===== config.mk =====
export PLATFORM = ihp-sg13g2
export DESIGN_NAME = syn_acortex_lb_arb
export DESIGN_NICKNAME = d
export VERILOG_FILES = /design/src/rtl/syn_acortex_lb_arb.sv
export SDC_FILE = /design/constraint.sdc
export NUM_CORES = 1
export LEC_CHECK = 0
export BUFFER_PORTS_ARGS = -buffer_cell sg13g2_buf_2
export CORE_ASPECT_RATIO = 0.7
export CORE_MARGIN = 30
export CORE_UTILIZATION = 26
export CTS_CLUSTER_DIAMETER = 100
export DETAILED_ROUTE_END_ITERATION = 16
export GPL_ROUTABILITY_DRIVEN = 0
export PLACE_DENSITY = 0.6
export SYNTH_ARGS = -nofsm -noshare
export SYNTH_HDL_FRONTEND = slang
export SYNTH_SLANG_ARGS = --single-unit

===== constraint.sdc =====
create_clock -name clk_ir -period 3.8 [get_ports clk_ir]
set_input_delay 0.57 -clock clk_ir [delete_from_list [all_inputs] [get_ports clk_ir]]
set_output_delay 0.57 -clock clk_ir [all_outputs]
set_load 0.05 [all_outputs]

===== src/rtl/syn_acortex_lb_arb.sv =====
// Two-port round-robin arbiter and transaction sequencer for the ACORTEX Local Bus.
// One transaction in flight at a time; slave is decoded from the top two address bits.
module syn_acortex_lb_arb #(
    parameter int LB_ADDR_W = 8,
    parameter int LB_DATA_W = 32,
    parameter int TIMEOUT_W = 8
) (
    input  logic                      clk_ir,
    input  logic                      rst_il,
    input  logic [1:0]                req_valid,
    output logic [1:0]                req_ready,
    input  logic [1:0]                req_wr,
    input  logic [1:0][LB_ADDR_W-1:0] req_addr,
    input  logic [1:0][LB_DATA_W-1:0] req_wdata,
    output logic [1:0]                rsp_valid,
    output logic                      rsp_err,
    output logic [LB_DATA_W-1:0]      rsp_rdata,
    output logic                      i2cm_wr_en,
    output logic                      i2cm_rd_en,
    output logic                      cmux_wr_en,
    output logic                      cmux_rd_en,
    output logic                      wmdrvr_wr_en,
    output logic                      wmdrvr_rd_en,
    output logic                      acache_wr_en,
    output logic                      acache_rd_en,
    output logic [LB_ADDR_W-1:0]      lbm_addr,
    output logic [LB_DATA_W-1:0]      lbm_wr_data,
    input  logic                      lbm_wr_valid,
    input  logic                      lbm_rd_valid,
    input  logic [LB_DATA_W-1:0]      lbm_rd_data,
    output logic [15:0]               err_cnt
);

    typedef enum logic [1:0] {
        S_IDLE,
        S_WAIT,
        S_RESP
    } state_t;

    // Counter value on the last allowed wait cycle (2^W-1 wait cycles total).
    localparam logic [TIMEOUT_W-1:0] TMO_LAST = {{(TIMEOUT_W-1){1'b1}}, 1'b0};

    state_t               state;
    logic                 last_gnt;
    logic                 port_q;
    logic                 wr_q;
    logic [7:0]           en_q;
    logic [TIMEOUT_W-1:0] tmo_cnt;

    logic [1:0] gnt;
    logic       sel;
    logic       done;
    logic       tmo_hit;

    // Enable vector bit order: {slave, ~wr}, so even bits are writes.
    function automatic logic [7:0] en_dec(input logic [1:0] slv, input logic wr);
        logic [7:0] v;
        v = 8'h00;
        v[{slv, ~wr}] = 1'b1;
        return v;
    endfunction

    // Grant: single requester wins; on contention the port not served last wins.
    always_comb begin
        gnt = 2'b00;
        if (state == S_IDLE) begin
            if (req_valid == 2'b11) begin
                gnt = last_gnt ? 2'b01 : 2'b10;
            end else begin
                gnt = req_valid;
            end
        end
    end

    assign req_ready = gnt;
    assign sel       = gnt[1];
    assign done      = (state == S_WAIT) && (wr_q ? lbm_wr_valid : lbm_rd_valid);
    assign tmo_hit   = (tmo_cnt == TMO_LAST);

    assign i2cm_wr_en   = en_q[0];
    assign i2cm_rd_en   = en_q[1];
    assign cmux_wr_en   = en_q[2];
    assign cmux_rd_en   = en_q[3];
    assign wmdrvr_wr_en = en_q[4];
    assign wmdrvr_rd_en = en_q[5];
    assign acache_wr_en = en_q[6];
    assign acache_rd_en = en_q[7];

    // Transaction sequencer: accept, hold the bus until valid or timeout, respond.
    always_ff @(posedge clk_ir or negedge rst_il) begin
        if (!rst_il) begin
            state       <= S_IDLE;
            last_gnt    <= 1'b1;
            port_q      <= 1'b0;
            wr_q        <= 1'b0;
            en_q        <= 8'h00;
            tmo_cnt     <= '0;
            rsp_valid   <= 2'b00;
            rsp_err     <= 1'b0;
            rsp_rdata   <= '0;
            lbm_addr    <= '0;
            lbm_wr_data <= '0;
            err_cnt     <= 16'h0000;
        end else begin
            unique case (state)
                S_IDLE: begin
                    if (|gnt) begin
                        port_q      <= sel;
                        last_gnt    <= sel;
                        wr_q        <= req_wr[sel];
                        lbm_addr    <= req_addr[sel];
                        lbm_wr_data <= req_wdata[sel];
                        en_q        <= en_dec(req_addr[sel][LB_ADDR_W-1 -: 2],
                                              req_wr[sel]);
                        tmo_cnt     <= '0;
                        state       <= S_WAIT;
                    end
                end
                S_WAIT: begin
                    if (done) begin
                        en_q      <= 8'h00;
                        rsp_valid <= port_q ? 2'b10 : 2'b01;
                        rsp_err   <= 1'b0;
                        rsp_rdata <= wr_q ? '0 : lbm_rd_data;
                        state     <= S_RESP;
                    end else if (tmo_hit) begin
                        en_q      <= 8'h00;
                        rsp_valid <= port_q ? 2'b10 : 2'b01;
                        rsp_err   <= 1'b1;
                        rsp_rdata <= '0;
                        if (err_cnt != 16'hFFFF) begin
                            err_cnt <= err_cnt + 16'd1;
                        end
                        state     <= S_RESP;
                    end else begin
                        tmo_cnt <= tmo_cnt + 1'b1;
                    end
                end
                S_RESP: begin
                    rsp_valid <= 2'b00;
                    rsp_err   <= 1'b0;
                    rsp_rdata <= '0;
                    state     <= S_IDLE;
                end
                default: begin
                    state <= S_IDLE;
                end
            endcase
        end
    end

endmodule


Word level (Yosys, flattened, before mapping) --
Cells that the tools add are included.
Word-level totals: flip-flop bits (word level) 112, latch bits 0, memory bits (writable) 0, bits in read-only memories 0, input bits 120, output and inout bits 101, logic and storage cells 75, memories kept 0
Cells by class: add/sub/neg operators 2, multiply operators 0, div/mod/pow operators 0, order comparisons 3, eq/ne operators 9, shifts and indexed selects 0, mux-type cells 35, bitwise logic cells 2, reduce and logical (&&, ||, !) cells 12
Operator list (count):
- 2-to-1 mux 32 bit | 5
- 2-to-1 mux 8 bit | 8
- one-hot mux 32 bit (2 select lines) | 1
- one-hot mux 8 bit (2 select lines) | 2
- 2-to-1 mux 2 bit | 9
- adder 16 x 1 -> 16 bit, second input constant | 1
- inequality test 16 bit, second input constant | 1
- adder 8 x 1 -> 8 bit, second input constant | 1
- == test 8 bit, second input constant | 1
- one-hot mux 2 bit (2 select lines) | 2
- AND reduction 4 bit | 2
- 2-to-1 mux 1 bit | 6
- AND reduction 2 bit | 3
- == test 2 bit, second input constant | 2
- less-than comparator 3 x 4 -> 1 bit, second input constant | 1
- inequality test 2 bit, second input constant | 2
- nonzero test 2 bit | 2
- demux 1 bit (select 3 bit) | 1
- >= comparator 3 x 1 -> 1 bit, second input constant | 1
- inequality test 3 bit, second input constant | 1
- AND reduction 3 bit | 1
- == test 2 x 1 -> 1 bit, second input constant | 1
- logical AND 1 bit | 2
- logical NOT 2 bit | 1
- 5 further kinds | 6

Logic depth before layout (Yosys ltp) --
Gate-level depths: netlist (run 1).
word-level depth 12, mapped depth 9, depth with buffers taken out 6

Worst setup path before layout (run 1) --
No wires, ideal clock.
kind input to output, from input req_valid[0], to output req_ready[0], arrival time 1.078 ns, required time 3.230 ns, slack 2.152 ns, stages 2, buffers on the path 0, path through nand2_1 a21oi_1
Between the ends: cells in the longest elaborated chain, start to end 3
RTL lines:
- start: declaration | line 10 | input logic [1:0] req_valid,
- == test 2 bit | line 67 | if (req_valid == 2'b11) begin
- 2-to-1 mux 2 bit * | line 67
- 2-to-1 mux 2 bit * | line 66 | if (state == S_IDLE) begin
- end: declaration | line 11 | output logic [1:0] req_ready,
Mark *: on every way between the ends. The rest lies on a longest branch, timed or not.

Worst setup path in the final report (run 1) --
from register state[1], to output req_ready[0]
Between the ends: cells in the longest elaborated chain, start to end 2
RTL lines:
- start: declaration | line 43 | state_t state;
- start signal: assignment | line 92 | state <= S_IDLE;
- start signal: assignment | line 116 | state <= S_WAIT;
- start signal: assignment | line 125 | state <= S_RESP;
- logical NOT 2 bit | line 66
- 2-to-1 mux 2 bit | line 66
Every way passes these cells.

==> results.toml, run 1 <==
[setup_path]
timing.critical_path.arrival_ns = 1.52
start_kind = "register"
worst-endpoint-required_ns = 3.23
critical_path.startpoint = "state[1]$_DFFE_PN0P_"
worst_r2r_startpoint = "state[1]$_DFFE_PN0P_"
worst-r2r-cell-count = 8
timing.rr.end = "rsp_rdata[16]$_DFFE_PN0P_"
timing_worst_setup_path_type = "reg -> out"
critical_path_peak_fanout = 7
timing.critical_path.to_type = "output port"
reg2reg_slack_ns = 2.01

[timing]
finalClockSkew_ns = 0.007761
worst_pin_slew_ns = 0.4716
timing.final.crit_share_pct = 54.95
maxClockFrequency_ghz = 0.4789
grt_setup_unrepaired = "false"
post_route_setup_tns_ns = 0
final_max_slew_viol_count = 0
fanout_violations = 1
timing.max_slew.rel_slack_pct = 81.19
setup_violations = 0
finalWorstPathRequiredPeriod_ns = 2.088
hold_viol = 0

[grt]
grt_pass1_vias = 4847
grt.total_usage_pct = 5.500
global_route.overflow_total = 0
grt_antenna_before_repair = 0
grt_max_degree = 17
global_route_wire_length_before_repair_mm = 37.58

[routing]
post_drt_via_cell_ratio = 5.608
drt_wl_total_mm = 26.41
vias = 4481
detailedRoute.firstPassIterationCount = 4
post_drt_wl_per_cell_um = 33.05
drt-initial-drc-count = 162
final_antenna_net_count = 0
number_of_design_rule_violations_left_after_detail_routing = 0

[synth]
synth-compound-area-share_pct = 14.71
netlist-cell-type-count = 32
yosys_warnings = 1
yosysSeqAreaShare_pct = 58.83
most_used_dff_post_synth = "dfrbpq_1"
synth_area_per_cell_um2 = 17.14
synthesized_area_um2 = 9326
muxShareOfSynthArea_pct = 0.7782
postSynthRegisterBits = 112
synth_comb_area_leader = "simple AND/OR/NAND/NOR gates"
netlist_instances = 544
synthXorXnorAreaFrac_pct = 2.335
post_synth_and_or_nand_nor_area_fraction_pct = 17.53
synth.net_count = 664

[floorplan]
ioPinCount = 221
num_tap_cells = 0
overall_die_width_um = 286.4
std_cell_rows = 41
dieArea_um2 = 62560
initial_utilization_pct = 26.62
die_height_um = 218.5
core_footprint_um2 = 35040

[pwr]
p_leak_uw = 1.497
p_per_area_nw_per_um2 = 389.8
peak_ir_drop_on_the_vdd_network_mv = 5.270

[cts]
post-cts-setup-buffer-count = 0
clk_pin_slew_ns = 0.03
cts_hold_repair.buffers = 0
cts_tree = "built"
cts_inserted_buffers = 17
cts-root-buf = "buf_8"
cts_resized = 0
clkLatencyLatePin_ns = 0.30
cts-htree-levels = 4
clock_tree_buf_depth = 2
clock_sinks = 112

[min_path]
whs_path_depth = 2
min_delay_path_class = "reg -> reg"
hold_path.startpoint = "lbm_wr_data[10]$_DFFE_PN0P_"
worstHoldEndpoint = "lbm_wr_data[10]$_DFFE_PN0P_"

[status]
outcome = "finished, violations left"
failed_checks = "max-fanout violations"

[final_layout]
multi_input_comb_area_um2 = 3297
layout-drive-gt1-share_pct = 30.29
fillers = 2295
nets = 921
area_delta_synth_final_pct = 30.27
num_antenna_cells = 0
layoutNonFillerInstCount = 799
stdcell_area_um2 = 12150
seqCellArea_um2 = 5487
most_common_library_cell_in_the_layout_ignoring_fill_and_taps = "buf_2"
mostFrequentLayoutCells = "buf_2, dfrbpq_1, o21ai_1"

[place]
dpl.cell_count = 782
port_buffers = 220
place_hpwl_mm = 22.17
place_area_um2 = 11400

[flow_run]
cap_viol_max_count = 0
-- per-stage QoR --
step | power (uW) | setup WS, ns | hold slack, ns | utilization, %
final | 4736 | 1.712 | 0.2800 | 34.67
after detailed placement | 3809 | 1.678 | 0.2752 | 32.54
after global placement | 3794 | 1.749 | 0.2717 | 32.54
after floorplan | 3258 | 2.152 | 0.2579 | -
after CTS | 4793 | 1.628 | 0.2854 | 34.67
after global routing | 4968 | 1.471 | 0.2902 | 34.67
-- worst max-delay path: stages, from the launching register on --
cell and delay (ns):
dfrbpq_1 0.21, nor2_1 0.23, nand2_1 0.12, a21oi_1 0.39, buf_2 0.26
-- state kept, by name, indices dropped and copies added, names as in the netlist --
register / count
rsp_rdata: 32
tmo_cnt: 8
en_q: 8
err_cnt: 16
rsp_err: 1
last_gnt: 1
port_q: 1
lbm_wr_data: 32
lbm_addr: 8
state: 2
rsp_valid: 2
wr_q: 1
-- power by group --
group	switching, uW	total [uW]	internal, uW
sequential	121	2220	2100
clock	341	973	631
combinational	1110	1540	428
-- cell usage after synthesis, types with 4 or more instances --
library cell	instances	area share [%]
nor2_1	9	0.70
xnor2_1	12	1.9
nand3_1	18	1.8
mux2_1	4	0.78
dfrbpq_1	112	59
and4_1	4	0.62
a22oi_1	5	0.58
buf_2	12	1.2
and2_1	38	3.7
nand2_1	89	6.9
a21o_1	9	1.2
buf_1	20	1.6
nand3b_1	5	0.68
o21ai_1	91	8.9
inv_1	42	2.5
nand4_1	9	1.1
nand2b_1	5	0.49
a21oi_1	40	3.9
-- kinds of logic after synthesis --
family / after synthesis
buffers and inverters: 78
AND/OR/NAND/NOR: 189
XOR/XNOR: 15
AO/OA/AOI/OAI: 146
multiplexers: 4
flip-flops: 112
-- cell type report --
type	instances	share of cell area [%]
inverter	43	1.941
sequential	112	45.16
multi-input combinational	354	27.14
timing repair buffer	273	19.59
clock buffer	17	6.168
-- metal layers --
metal	wire (um)	track usage (%)	part of all wire (%)	up-vias
Metal1	-	-	-	2405
Metal4	265	0	1.0	0
Metal3	12250	9.553	46	33
Metal5	0	0	0	-
Metal2	13900	12.72	53	2043
-- how the worst max path moves through the flow --
| stage | to | slack, ns | depth (start not counted) |
|---|---|---|---|
| final | req_ready[0] | 1.71 | 4 |
| after global placement | rsp_rdata[13]$_DFFE_PN0P_ | 1.75 | 9 |
| after CTS | req_ready[0] | 1.63 | 4 |
| after floorplan | req_ready[0] | 2.15 | 2 |
| after detailed placement | rsp_rdata[25]$_DFFE_PN0P_ | 1.68 | 9 |
| after global routing | req_ready[0] | 1.47 | 4 |
(Power assumes the default switching activity.)
==> run 2: changes to the inputs <==
- ABC_AREA: not set -> 1
- clock period: 3.8 -> 2.15 ns (I/O delays scaled with it)
==> run 2 against run 1 <==
  * Register-to-register slack got worse by 1.7 ns
  * Worst setup slack got worse by 1.4 ns
  * Via count grew 1.8%
  * Global-route usage increased by 0.13 points
  * Largest cell class unchanged
  * Utilization grew 0.25 points
  * The run still ends with max-fanout violations unresolved
  * Sequential power increased by 91%
  * Critical path type is now reg -> reg
  * First-iteration DRC count decreased by 8.0%
  * Synthesized cell count grew 5.9%
  * Die area is 1.3% lower
  * Total power up 96%
  * Flip-flop and latch count did not move
==> results.toml, run 2 <==
[final_layout]
nets = 968
most_common_library_cell_in_the_layout_ignoring_fill_and_taps = "buf_2"
area_delta_synth_final_pct = 32.36
layout-drive-gt1-share_pct = 29.08
mostFrequentLayoutCells = "buf_2, dfrbpq_1, o21ai_1"
num_antenna_cells = 0
biggestRegsByFlops = "lbm_wr_data x32, rsp_rdata x32, err_cnt x16"

[timing]
post_route_setup_tns_ns = 0
grt_setup_unrepaired = "false"
timing.max_slew.rel_slack_pct = 84.30
maxClockFrequency_ghz = 0.5392
final.hold.worst_slack_ns = 0.1792
worst_pin_slew_ns = 0.3937
timing.final.crit_share_pct = 86.26
fanout_violations = 1
final_max_slew_viol_count = 0
finalClockSkew_ns = 0.01925
setup_violations = 0
hold_viol = 0
finalWorstPathRequiredPeriod_ns = 1.855

[grt]
grt_max_degree = 17
grt.total_usage_pct = 5.630
global_route_wire_length_before_repair_mm = 38.11
grt_pass1_vias = 5025
global_route.overflow_total = 0
grt_antenna_before_repair = 0

[setup_path]
worst-r2r-cell-count = 8
worst_path_largest_cell_delay_ns = 0.37
critical_path_peak_fanout = 8
timing.rr.end = "rsp_rdata[21]$_DFFE_PN0P_"
worstSetupEndpoint = "rsp_rdata[21]$_DFFE_PN0P_"
timing_worst_setup_path_type = "reg -> reg"
start_kind = "register"
worst_path_dominant_cell_family = "simple AND/OR/NAND/NOR gates"
worst-endpoint-required_ns = 2.32
crit_chain = "mux2_1, nand2_1, nand4_1, o21ai_1, buf_1, buf_1, nand2_1, o21ai_1"
timing.critical_path.arrival_ns = 2.02
critical_path_buf_inv_count = 2
worst_r2r_startpoint = "wr_q$_DFFE_PN0P_"
cp.depth = 8
critPathSlowestCell = "nand4_1"
timing.critical_path.to_type = "register"
reg2reg_slack_ns = 0.30
critical_path.startpoint = "wr_q$_DFFE_PN0P_"

[floorplan]
std_cell_rows = 41
initial_utilization_pct = 26.39
num_tap_cells = 0
core_footprint_um2 = 34740
overall_die_width_um = 284.4
ioPinCount = 221
dieArea_um2 = 61750
die_height_um = 217.1

[cts]
cts-htree-levels = 4
cts_tree = "built"
cts_inserted_buffers = 17
clkLatencyLatePin_ns = 0.31
clock_sinks = 112
cts-root-buf = "buf_8"
clk_pin_slew_ns = 0.03
cts_hold_repair.buffers = 0
clock_tree_buf_depth = 2
post-cts-setup-buffer-count = 0
cts_resized = 0

[routing]
drt_wl_total_mm = 26.74
vias = 4560
post_drt_wl_per_cell_um = 31.61
detailedRoute.firstPassIterationCount = 4
post_drt_via_cell_ratio = 5.390
number_of_design_rule_violations_left_after_detail_routing = 0
drt-initial-drc-count = 149
final_antenna_net_count = 0

[synth]
netlist_top_cells_area = "dfrbpq_1, o21ai_1, nand2_1"
netlist_instances = 576
yosys_warnings = 1
post_synth_most_frequent_cells = "dfrbpq_1, o21ai_1, inv_1"
synth_area_per_cell_um2 = 15.91
yosysTopAreaCell = "dfrbpq_1"
yosysSeqAreaShare_pct = 59.86
synth_top_area_share_pct = 59.86
postSynthRegisterBits = 112
yosysMostFrequentCell = "dfrbpq_1"
netlist-cell-type-count = 25
synth.net_count = 696
synthesized_area_um2 = 9166
most_used_dff_post_synth = "dfrbpq_1"

[pwr]
p_per_area_nw_per_um2 = 763.4
peak_ir_drop_on_the_vdd_network_mv = 7.881
p_leak_uw = 1.473

[place]
place_hpwl_mm = 22.50
port_buffers = 220

[status]
failed_checks = "max-fanout violations"
outcome = "finished, violations left"

[min_path]
hold_path.startpoint = "lbm_rd_data[23]"
min_delay_path_class = "in -> reg"

[flow_run]
cap_viol_max_count = 0
run 2: cell count changes in the layout (fill, tap and decap cells not counted), moves of 6 or more:
cell	before	now
a21oi_1	40	46
nor2_1	9	70
inv_1	42	89
a21o_1	9	1
nand4_1	9	2
xnor2_1	12	6
and2_1	38	2
run 2: how the worst min path moves through the flow:
stage          slack (ns)                        end  depth (start not counted)
2_1_floorplan        0.26     tmo_cnt[6]$_DFFE_PN0P_                          2
3_5_place_dp         0.28     tmo_cnt[6]$_DFFE_PN0P_                          2
5_1_grt              0.12  rsp_rdata[29]$_DFFE_PN0P_                          3
4_1_cts              0.17  rsp_rdata[11]$_DFFE_PN0P_                          3
6_report             0.18  rsp_rdata[23]$_DFFE_PN0P_                          3
3_3_place_gp         0.28  rsp_rdata[16]$_DFFE_PN0P_                          2
run 2: cells by family after synthesis:
| group | share of synthesized area, % |
|---|---|
| xor gates and xnor gates | 1.108 |
| muxes | 0.1979 |
| buffers and inverters | 7.938 |
| AOI/OAI and AO/OA | 14.59 |
| and+or+nand+nor | 16.31 |
| DFF | 59.86 |
run 2: worst min-delay path, stage by stage:
cell and delay [ns]:
buf_2 0.06, inv_1 0.03, o21ai_1 0.05
run 2: area by class of cell:
type	instances	area [um2]
Multi-Input combinational cell	346	2952
Timing Repair Buffer	280	2435
Fill cell	2302	22610
Sequential cell	112	5487
Inverter	91	509.8
Clock buffer	17	749.3
run 2: routing by layer:
layer	up-vias	routed length [um]	track usage (%)
Metal3	28	12880	10.05
Metal2	2063	13690	12.68
Metal5	-	66	0
Metal4	2	106	0
Metal1	2467	-	-
run 2: per-stage QoR:
stage	worst slack, ns	total power, uW	std cells	area (um2)	utilization (%)
global route	0.06398	9725	846	12130	34.92
floorplan	0.6460	6368	576	9166	-
global placement	0.2862	7603	828	11380	32.75
detailed placement	0.1610	7628	829	11380	32.77
finish	0.2955	9262	846	12130	34.92
CTS	0.2485	9363	846	12130	34.92
run 2: power breakdown:
group | internal (uW) | total [uW] | switching (uW)
Sequential | 3960 | 4230 | 269
Combinational | 878 | 3330 | 2450
Clock | 1120 | 1700 | 588
==> run 3: changes to the inputs <==
- CORE_UTILIZATION: 26 -> 50
- PLACE_DENSITY: 0.6 -> 0.94
- SLEW_MARGIN: not set -> 15
==> run 3 against run 2 <==
  * The run still ends with max-fanout violations unresolved
  * Flip-flop and latch count stayed put
  * Routed wire length is 5.5% lower
  * Clock skew decreased by 0.0091 ns
  * Via count rose by 5.4%
  * Total power is 0.16% higher
  * Clock power barely moved
  * Utilization is 34 points higher
  * Sequential share of layout area about the same
  * Critical endpoint is now rsp_rdata[1]$_DFFE_PN0P_
  * Highest routed layer unchanged
==> results.toml, run 3 (synthesized netlist as in run 2, its figures left out) <==
[status]
outcome = "finished, violations left"
failed_checks = "max-fanout violations"

[timing]
final_max_slew_viol_count = 0
hold_viol = 0
post_route_setup_tns_ns = 0
maxClockFrequency_ghz = 0.5667
timing.max_slew.rel_slack_pct = 79.92
finalWorstPathRequiredPeriod_ns = 1.765
fanout_violations = 1
worst_pin_slew_ns = 0.5036
timing.final.crit_share_pct = 82.07
setup_violations = 0
finalClockSkew_ns = 0.01013
grt_setup_unrepaired = "false"

[routing]
number_of_design_rule_violations_left_after_detail_routing = 0
drt_wl_total_mm = 25.27
post_drt_via_cell_ratio = 5.707
post_drt_wl_per_cell_um = 30.02
vias = 4805
final_antenna_net_count = 0
detailedRoute.firstPassIterationCount = 4
drt-initial-drc-count = 287

[cts]
clock_tree_buf_depth = 2
cts_hold_repair.buffers = 0
clk_pin_slew_ns = 0.03
clkLatencyLatePin_ns = 0.30
cts-root-buf = "buf_8"
cts_inserted_buffers = 17
cts_tree = "built"
cts_resized = 0
post-cts-setup-buffer-count = 0
clock_sinks = 112
cts-htree-levels = 4

[grt]
grt.total_usage_pct = 8.528
grt_antenna_before_repair = 0
grt_pass1_vias = 4859
grt_max_degree = 17
global_route.overflow_total = 0
global_route_wire_length_before_repair_mm = 36.53

[setup_path]
worst-endpoint-required_ns = 2.30
worst_r2r_startpoint = "wr_q$_DFFE_PN0P_"
timing.critical_path.arrival_ns = 1.92
reg2reg_slack_ns = 0.39
timing.rr.end = "rsp_rdata[1]$_DFFE_PN0P_"
timing_worst_setup_path_type = "reg -> reg"
critical_path_peak_fanout = 8
start_kind = "register"
worst-r2r-cell-count = 8
timing.critical_path.to_type = "register"

[flow_run]
cap_viol_max_count = 0

[final_layout]
layout-drive-gt1-share_pct = 29.45
num_antenna_cells = 0
nets = 964
area_delta_synth_final_pct = 32.24
most_common_library_cell_in_the_layout_ignoring_fill_and_taps = "buf_2"
stdcell_area_um2 = 12120
mostFrequentLayoutCells = "buf_2, dfrbpq_1, o21ai_1"
biggestRegsByFlops = "lbm_wr_data x32, rsp_rdata x32, err_cnt x16"
fillers = 813

[min_path]
hold_path.startpoint = "lbm_rd_data[29]"
worstHoldEndpoint = "rsp_rdata[29]$_DFFE_PN0P_"
whs_path_depth = 3
min_delay_path_class = "in -> reg"

[pwr]
share_seq_of_total_power_pct = 45.7
p_per_area_nw_per_um2 = 765.3
power_frac_comb_pct = 36.2
power.net_switching_uw = 3312
power_switching_share_pct = 35.70
share_clk_of_total_power_pct = 18.1
power_uw = 9277
power_report.internal_total_uw = 5964
p_leak_uw = 0.4419
peak_ir_drop_on_the_vdd_network_mv = 10.29

[place]
place_hpwl_mm = 21.22
place_area_um2 = 11370
port_buffers = 220

[floorplan]
std_cell_rows = 29
die_height_um = 173.3
core_footprint_um2 = 17680
overall_die_width_um = 221.8
ioPinCount = 221
dieArea_um2 = 38440
num_tap_cells = 0
initial_utilization_pct = 51.85
[run 3: cell types whose count changed in the layout (fill, tap and decap cells not counted), sizes merged]
cell / before / now
buf: 297 / 293
[run 3: per-stage QoR]
| stage | cells | hold WS, ns | worst slack [ns] | utilization, % |
|---|---|---|---|---|
| floorplan | 576 | 0.2616 | 0.6460 | - |
| global placement | 825 | 0.2769 | 0.3930 | 64.33 |
| detailed placement | 825 | 0.2798 | 0.2618 | 64.33 |
| CTS | 842 | 0.1776 | 0.3779 | 68.57 |
| global route | 842 | 0.1618 | 0.2132 | 68.57 |
| finish | 842 | 0.1941 | 0.3854 | 68.57 |
[run 3: metal layers]
metal   GRT usage [%]  vias up  routed length [um]
Metal1              -     2452                   -
Metal2          21.81     2204               13540
Metal3          13.10      145               10860
Metal4        0.02221        4                 826
Metal5              0        -                  48
[run 3: critical path, cell delays in order, from the launching register on]
cell,delay [ns]
dfrbpq_1,0.21
mux2_1,0.19
nand2_1,0.08
nand4_1,0.31
o21ai_1,0.34
buf_8,0.19
buf_1,0.16
nand2_1,0.08
o21ai_1,0.06
[run 3: worst max-delay path by stage]
stage,start,end,slack (ns),depth (start not counted)
CTS,wr_q$_DFFE_PN0P_,rsp_rdata[10]$_DFFE_PN0P_,0.38,8
global route,state[1]$_DFFE_PN0P_,rsp_rdata[10]$_DFFE_PN0P_,0.21,8
detailed placement,lbm_rd_valid,rsp_rdata[10]$_DFFE_PN0P_,0.26,9
floorplan,err_cnt[0]$_DFFE_PN0P_,err_cnt[5]$_DFFE_PN0P_,0.65,12
global placement,lbm_rd_valid,rsp_rdata[8]$_DFFE_PN0P_,0.39,9
finish,wr_q$_DFFE_PN0P_,rsp_rdata[1]$_DFFE_PN0P_,0.39,8
[run 3: layout make-up]
cell class	instances	area (um2)	area share [%]
Inverter	91	509.8	4.206
Sequential cell	112	5487	45.26
Timing Repair Buffer	276	2424	20.00
Clock buffer	17	749.3	6.182
Multi-Input combinational cell	346	2952	24.35
[run 3: power by group through the flow]
stage          sequential [uW]  clock, uW  combinational (uW)
6_report                  4240       1680                3360
5_1_grt                   4300       1770                3600
4_1_cts                   4240       1700                3370
3_5_place_dp              4260          0                3350
2_1_floorplan             5400          0                 972
3_3_place_gp              4240          0                3270
